## src/rtl/regfile_2r1w_pkg.sv

```systemverilog
// Shared defaults for the 2-read/1-write register file and its interface.
package regfile_2r1w_pkg;
  localparam int DATA_W = 32;
  localparam int DATA_D = 32;
  localparam int ADDR_W = 5;
  localparam bit ENABLE = 1'b1;
endpackage

```

## src/rtl/regfile_2r1w_if.sv

```systemverilog
// Decode/writeback side of the register file: two read ports, write port, pending set.
interface regfile_2r1w_if
  import regfile_2r1w_pkg::*;
#(
  parameter int WIDTH = DATA_W,
  parameter int DEPTH = DATA_D,
  parameter int AW    = ADDR_W
) ();
  logic             ra_en;
  logic [AW-1:0]    ra_addr;
  logic [WIDTH-1:0] ra_data;
  logic             ra_pend;
  logic             rb_en;
  logic [AW-1:0]    rb_addr;
  logic [WIDTH-1:0] rb_data;
  logic             rb_pend;
  logic             we;
  logic [AW-1:0]    w_addr;
  logic [WIDTH-1:0] w_data;
  logic             ps_en;
  logic [AW-1:0]    ps_addr;
  logic [DEPTH-1:0] pend_vec;

  modport master (
    output ra_en, ra_addr, rb_en, rb_addr, we, w_addr, w_data, ps_en, ps_addr,
    input  ra_data, ra_pend, rb_data, rb_pend, pend_vec
  );

  modport slave (
    input  ra_en, ra_addr, rb_en, rb_addr, we, w_addr, w_data, ps_en, ps_addr,
    output ra_data, ra_pend, rb_data, rb_pend, pend_vec
  );
endinterface

```

## src/rtl/regfile_2r1w_read_port.sv

```systemverilog
// One registered read port: array select, write-first bypass, zero-register mux.
module regfile_2r1w_read_port
  import regfile_2r1w_pkg::*;
#(
  parameter int WIDTH    = DATA_W,
  parameter int DEPTH    = DATA_D,
  parameter int AW       = ADDR_W,
  parameter bit ZERO_REG = ENABLE
) (
  input  logic                         clk,
  input  logic                         reset,
  input  logic                         en,
  input  logic [AW-1:0]                addr,
  input  logic                         we,
  input  logic [AW-1:0]                w_addr,
  input  logic [WIDTH-1:0]             w_data,
  input  logic [DEPTH-1:0][WIDTH-1:0]  mem,
  input  logic [DEPTH-1:0]             pending,
  output logic [WIDTH-1:0]             data,
  output logic                         pend
);
  logic             is_zero;
  logic             hit;
  logic [WIDTH-1:0] nxt_data;
  logic             nxt_pend;

  assign is_zero = ZERO_REG && (addr == '0);
  assign hit     = we && (w_addr == addr);

  // Pending is sampled before any same-cycle set; a retiring write clears it.
  always_comb begin
    nxt_data = mem[addr];
    nxt_pend = pending[addr];
    if (is_zero) begin
      nxt_data = '0;
      nxt_pend = 1'b0;
    end else if (hit) begin
      nxt_data = w_data;
      nxt_pend = 1'b0;
    end
  end

  always_ff @(posedge clk or posedge reset) begin
    if (reset) begin
      data <= '0;
      pend <= 1'b0;
    end else if (en) begin
      data <= nxt_data;
      pend <= nxt_pend;
    end
  end
endmodule

```

## src/rtl/regfile_2r1w.sv

```systemverilog
// DEPTH x WIDTH register file, two registered read ports with bypass, pending scoreboard.
module regfile_2r1w
  import regfile_2r1w_pkg::*;
#(
  parameter int WIDTH    = DATA_W,
  parameter int DEPTH    = DATA_D,
  parameter int AW       = ADDR_W,
  parameter bit ZERO_REG = ENABLE
) (
  input  logic          clk,
  input  logic          reset,
  regfile_2r1w_if.slave rf
);
  logic [DEPTH-1:0][WIDTH-1:0] mem;
  logic [DEPTH-1:0]            pending;
  logic                        wr_ok;
  logic                        ps_ok;

  assign wr_ok = rf.we    && !(ZERO_REG && (rf.w_addr  == '0));
  assign ps_ok = rf.ps_en && !(ZERO_REG && (rf.ps_addr == '0));

  always_ff @(posedge clk or posedge reset) begin
    if (reset) begin
      mem <= '0;
    end else if (wr_ok) begin
      mem[rf.w_addr] <= rf.w_data;
    end
  end

  // Set is applied after clear so a new producer on the retiring register wins.
  always_ff @(posedge clk or posedge reset) begin
    if (reset) begin
      pending <= '0;
    end else begin
      if (wr_ok) pending[rf.w_addr]  <= 1'b0;
      if (ps_ok) pending[rf.ps_addr] <= 1'b1;
    end
  end

  assign rf.pend_vec = pending;

  regfile_2r1w_read_port #(
    .WIDTH(WIDTH), .DEPTH(DEPTH), .AW(AW), .ZERO_REG(ZERO_REG)
  ) u_port_a (
    .clk(clk), .reset(reset), .en(rf.ra_en), .addr(rf.ra_addr),
    .we(rf.we), .w_addr(rf.w_addr), .w_data(rf.w_data),
    .mem(mem), .pending(pending), .data(rf.ra_data), .pend(rf.ra_pend)
  );

  regfile_2r1w_read_port #(
    .WIDTH(WIDTH), .DEPTH(DEPTH), .AW(AW), .ZERO_REG(ZERO_REG)
  ) u_port_b (
    .clk(clk), .reset(reset), .en(rf.rb_en), .addr(rf.rb_addr),
    .we(rf.we), .w_addr(rf.w_addr), .w_data(rf.w_data),
    .mem(mem), .pending(pending), .data(rf.rb_data), .pend(rf.rb_pend)
  );
endmodule

```

## src/flat_wrapper.sv

```systemverilog
// flat-port wrapper written by rule: the top's interface ports become plain ports
module regfile_2r1w_flat import regfile_2r1w_pkg::*;
#(
  parameter int WIDTH    = DATA_W,
  parameter int DEPTH    = DATA_D,
  parameter int AW       = ADDR_W,
  parameter bit ZERO_REG = ENABLE
)
  (clk, reset, rf_ra_en, rf_ra_addr, rf_rb_en, rf_rb_addr, rf_we, rf_w_addr, rf_w_data, rf_ps_en, rf_ps_addr, rf_ra_data, rf_ra_pend, rf_rb_data, rf_rb_pend, rf_pend_vec);
  regfile_2r1w_if #(.WIDTH(WIDTH), .DEPTH(DEPTH), .AW(AW)) rf_i ();
  input  logic clk;
  input  logic reset;
  input wire logic [$bits(rf_i.ra_en)-1:0] rf_ra_en;
  input wire logic [$bits(rf_i.ra_addr)-1:0] rf_ra_addr;
  input wire logic [$bits(rf_i.rb_en)-1:0] rf_rb_en;
  input wire logic [$bits(rf_i.rb_addr)-1:0] rf_rb_addr;
  input wire logic [$bits(rf_i.we)-1:0] rf_we;
  input wire logic [$bits(rf_i.w_addr)-1:0] rf_w_addr;
  input wire logic [$bits(rf_i.w_data)-1:0] rf_w_data;
  input wire logic [$bits(rf_i.ps_en)-1:0] rf_ps_en;
  input wire logic [$bits(rf_i.ps_addr)-1:0] rf_ps_addr;
  output wire logic [$bits(rf_i.ra_data)-1:0] rf_ra_data;
  output wire logic [$bits(rf_i.ra_pend)-1:0] rf_ra_pend;
  output wire logic [$bits(rf_i.rb_data)-1:0] rf_rb_data;
  output wire logic [$bits(rf_i.rb_pend)-1:0] rf_rb_pend;
  output wire logic [$bits(rf_i.pend_vec)-1:0] rf_pend_vec;
  assign rf_i.ra_en = rf_ra_en;
  assign rf_i.ra_addr = rf_ra_addr;
  assign rf_i.rb_en = rf_rb_en;
  assign rf_i.rb_addr = rf_rb_addr;
  assign rf_i.we = rf_we;
  assign rf_i.w_addr = rf_w_addr;
  assign rf_i.w_data = rf_w_data;
  assign rf_i.ps_en = rf_ps_en;
  assign rf_i.ps_addr = rf_ps_addr;
  assign rf_ra_data = rf_i.ra_data;
  assign rf_ra_pend = rf_i.ra_pend;
  assign rf_rb_data = rf_i.rb_data;
  assign rf_rb_pend = rf_i.rb_pend;
  assign rf_pend_vec = rf_i.pend_vec;
  regfile_2r1w #(.WIDTH(WIDTH), .DEPTH(DEPTH), .AW(AW), .ZERO_REG(ZERO_REG)) u_core (.clk(clk), .reset(reset), .rf(rf_i));
endmodule
```

## config.mk

```make
export PLATFORM = asap7
export DESIGN_NAME = regfile_2r1w_flat
export DESIGN_NICKNAME = d
export VERILOG_FILES = /design/src/rtl/regfile_2r1w_pkg.sv /design/src/rtl/regfile_2r1w_if.sv /design/src/rtl/regfile_2r1w_read_port.sv /design/src/rtl/regfile_2r1w.sv /design/src/flat_wrapper.sv
export SDC_FILE = /design/constraint.sdc
export NUM_CORES = 2
export LEC_CHECK = 0
export BUFFER_PORTS_ARGS = -buffer_cell BUFx2_ASAP7_75t_R
export CAP_MARGIN = 20
export CORE_ASPECT_RATIO = 0.6
export CORE_UTILIZATION = 45
export CORNER = TC
export CTS_CLUSTER_DIAMETER = 30
export DETAILED_ROUTE_END_ITERATION = 12
export SETUP_SLACK_MARGIN = 5.0
export SYNTH_ARGS = -nofsm -noshare
export SYNTH_HDL_FRONTEND = slang
export SYNTH_SLANG_ARGS = --single-unit
```

## constraint.sdc

```tcl
# times in ps, capacitances in fF
create_clock -name clk -period 4580 [get_ports clk]
set_clock_uncertainty 20 [all_clocks]
set_input_delay 1374 -clock clk [delete_from_list [all_inputs] [get_ports clk]]
set_output_delay 1374 -clock clk [all_outputs]
set_load 1 [all_outputs]
```

==> metrics <==
Final Instance Count excl. Fillers=8605; syn_area_per_cell=0.134 um2; full die area=0.00243 mm2; top post-synthesis cells by area=DFFASRHQNx1, OA21x2, NAND2x1, OA211x2, BUFx2; reg-to-reg setup timing slack=4268 ps; synth warn=1; CTS Hold Bufs=0; First DRT Iteration DRCs=2784; most numerous cell on the critical path=AO32x1; Fillers=11400; via-per-instance ratio=9.85; antenna-violating nets left=0; Post-Place Cells=8501; Synth top area share=0.411; clk buf depth=3; Final nets=8214; post-synthesis cell type count=42; R2R Path End=u_core.u_port_a.data[0]; crit-path cells=BUFx8 -> INVx5 -> BUFx6f -> BUFx24 -> OA211x2 -> OR3x1 -> AO32x1 -> AO32x1 -> AO221x1; Setup crit end kind=flip-flop; CP Max Fanout=59; total clock sinks=1089; final worst-path cycle share=0.420; Final Wtd Congestion=0.605; Worst EP required=4651 ps; CP arrival=1993 ps; final core occ=0.479; DPL Wire Length=21.2 mm; CTS tree=built; FF-to-FF path depth=6; most frequent cells in the layout=NAND2x1, OA21x2, DFFASRHQNx1, TIEHIx1, OA211x2; Max Cap Viol=0; Seq pwr share=0.419; fraction of layout cells with a size suffix above 1=0.311; pwr dens=864 mW/mm2; CP Class=primary input to flip-flop; Least-Margin Pin Slew=302 ps; Worst Hold Class=flip-flop to flip-flop; fin crit period=1923 ps; Post-Route Setup TNS=0 ps; Max Clk Rate=0.520 GHz; Root Driver=BUFx16f; Sw Share=0.316; final hold vios=0; asr flop ratio synth=1.00; Combinational Power Share=0.313; all-layer global routing usage=0.176; Hold Crit Endpoint=u_core.mem[379]; Layout area overhead=5.94%; status=finished clean; grt ovf=0; commonest non-fill, non-tap cell in the layout=NAND2x1; core area=0.00222 mm2; Net Sw Power=0.000290 W; Worst path slowest cell=INVx5; number of diodes=0; FF/Latch Area=413 um2; Max VDD drop=0.430 mV; setup ws final=2657 ps; largest net degree at the start of global routing=149; # rows=135; die height=38.6 um; via count=84800; Gate Count Post-Synth=7490; Slew Limit Headroom=0.0560; CP max stage delay=102 ps; dpl ws=2628 ps; # Post-CTS Setup Buffers=0; IO Pins=156; Clock Power Share=0.269; cts bufs inserted=56; pins over their slew limit=0; HP Start=u_core.mem[379]; vias in the first global route=66500; sequential share of the synthesized area=0.411; Hold Crit Depth=1; clock-pin slew on the worst setup and hold paths=17 ps; Post-Route WL=37.2 mm; # DRC=0; Top delay family on crit path=buffers and inverters; DR WL/cell=4.32 um; Leak=725 nW; Max H-tree Level=2; Reg2Reg Launch Point=u_core.mem[352]; flops & latches, synth=1089; Post-CTS Resized=0; Final Setup Violations=0; Most used DFF post-synth=DFFASRHQNx1; Port Buffers=154; insertion delay of the later-clocked pin in the worst-skew pair=104 ps; Initial Util=0.452; P_int=0.000629 W; cell accounting for the most synthesized area=DFFASRHQNx1; Mapped Area=0.00100 mm2; first-pass GRT wire length=50.1 mm; RSZ-0062 raised after global routing=false; area of the multi-input gates=506 um2; type of origin of the critical path=primary input; Pre-antenna DRT Iters=6; worst path bufs/invs=4; chip width=63.0 um
[worst reg2reg max path, stage by stage, from the launching register on]
cell         delay [ps]
DFFASRHQNx1          76
NAND2x1              14
OA211x2              43
OA33x2               37
OA211x2              38
OR4x1                37
OA211x2              37
[cells in the mapped netlist, types with 21 or more instances]
cell,n
INVx1,594
OA211x2,642
OR5x1,61
AOI211x1,26
DFFASRHQNx1,1089
OAI21x1,78
OA31x2,33
AND3x1,287
OA21x2,1131
AO21x1,582
AO22x1,42
NAND2x1,1269
OR2x2,51
BUFx2,722
OR3x1,222
BUFx3,56
OR4x1,36
AO32x1,50
AOI221x1,21
AOI21x1,23
AO222x2,29
AO221x1,81
OA33x2,25
AND2x2,172
NOR2x1,70
[registers in the layout (all words and copies together), names as in the netlist]
name / count
u_core.u_port_a.data: 32
u_core.u_port_b.data: 32
u_core.rf.pend_vec: 31
u_core.mem: 992
u_core.u_port_b.pend: 1
u_core.u_port_a.pend: 1
[layout make-up]
class | instances | area share
Multi-Input combinational cell | 5013 | 0.475
Sequential cell | 1089 | 0.388
Tie cell | 1090 | 0.0448
Clock buffer | 87 | 0.0274
Timing Repair Buffer | 309 | 0.0274
Inverter | 597 | 0.0249
Tap cell | 407 | 0.0112
Clock inverter | 13 | 0.000959
[worst max-delay path by stage]
stage,startpoint,to,slack (ps),cells after the start
CTS,rf_ra_addr[0],u_core.u_port_a.data[10],2740,9
global route,rf_ra_addr[1],u_core.u_port_a.data[0],2688,10
global placement,rf_rb_addr[0],u_core.u_port_b.data[23],2615,7
finish,rf_ra_addr[0],u_core.u_port_a.data[9],2657,9
detailed placement,rf_ra_addr[0],u_core.u_port_a.data[0],2628,9
floorplan,reset,u_core.mem[1000],124,1
[per-stage QoR]
stage,area [um2],total power [W],hold slack [ps]
after floorplan,1050,0.000646,43.6
after global placement,1030,0.000670,47.9
after detailed placement,1030,0.000671,48.6
after CTS,1060,0.000913,48.5
after global routing,1060,0.000939,50.7
final,1060,0.000920,48.5
[metal layers]
metal  vias up  global-route usage  part of all wire  wire length, um
M1       26300                   -                 -                -
M2       48400               0.432              0.34            12800
M3        9312               0.330              0.44            16500
M4         789              0.0779              0.18             6710
M5          26              0.0299             0.029             1060
M6           4             0.00118            0.0011               41
M7           -            0.000686           0.00046               17
[power groups by stage]
stage,combinational [W],clock [W],sequential [W]
3_3_place_gp,0.000280,0,0.000390
5_1_grt,0.000297,0.000254,0.000388
3_5_place_dp,0.000282,0,0.000390
2_1_floorplan,0.000245,0,0.000401
4_1_cts,0.000283,0.000246,0.000384
6_report,0.000288,0.000247,0.000385
[kinds of logic (layout without fill, tap and decap cells)]
family / count (synthesis) / count (layout) / synth area share
compound gates: 2827 / 2827 / 0.310
buf+inv: 1386 / 1006 / 0.0851
xor+xnor: 10 / 10 / 0.00160
flops: 1089 / 1089 / 0.411
simple gates: 2176 / 2176 / 0.192
other cells: 2 / 1090 / 0.0000871
No activity file was read; power rests on OpenSTA's default activity.
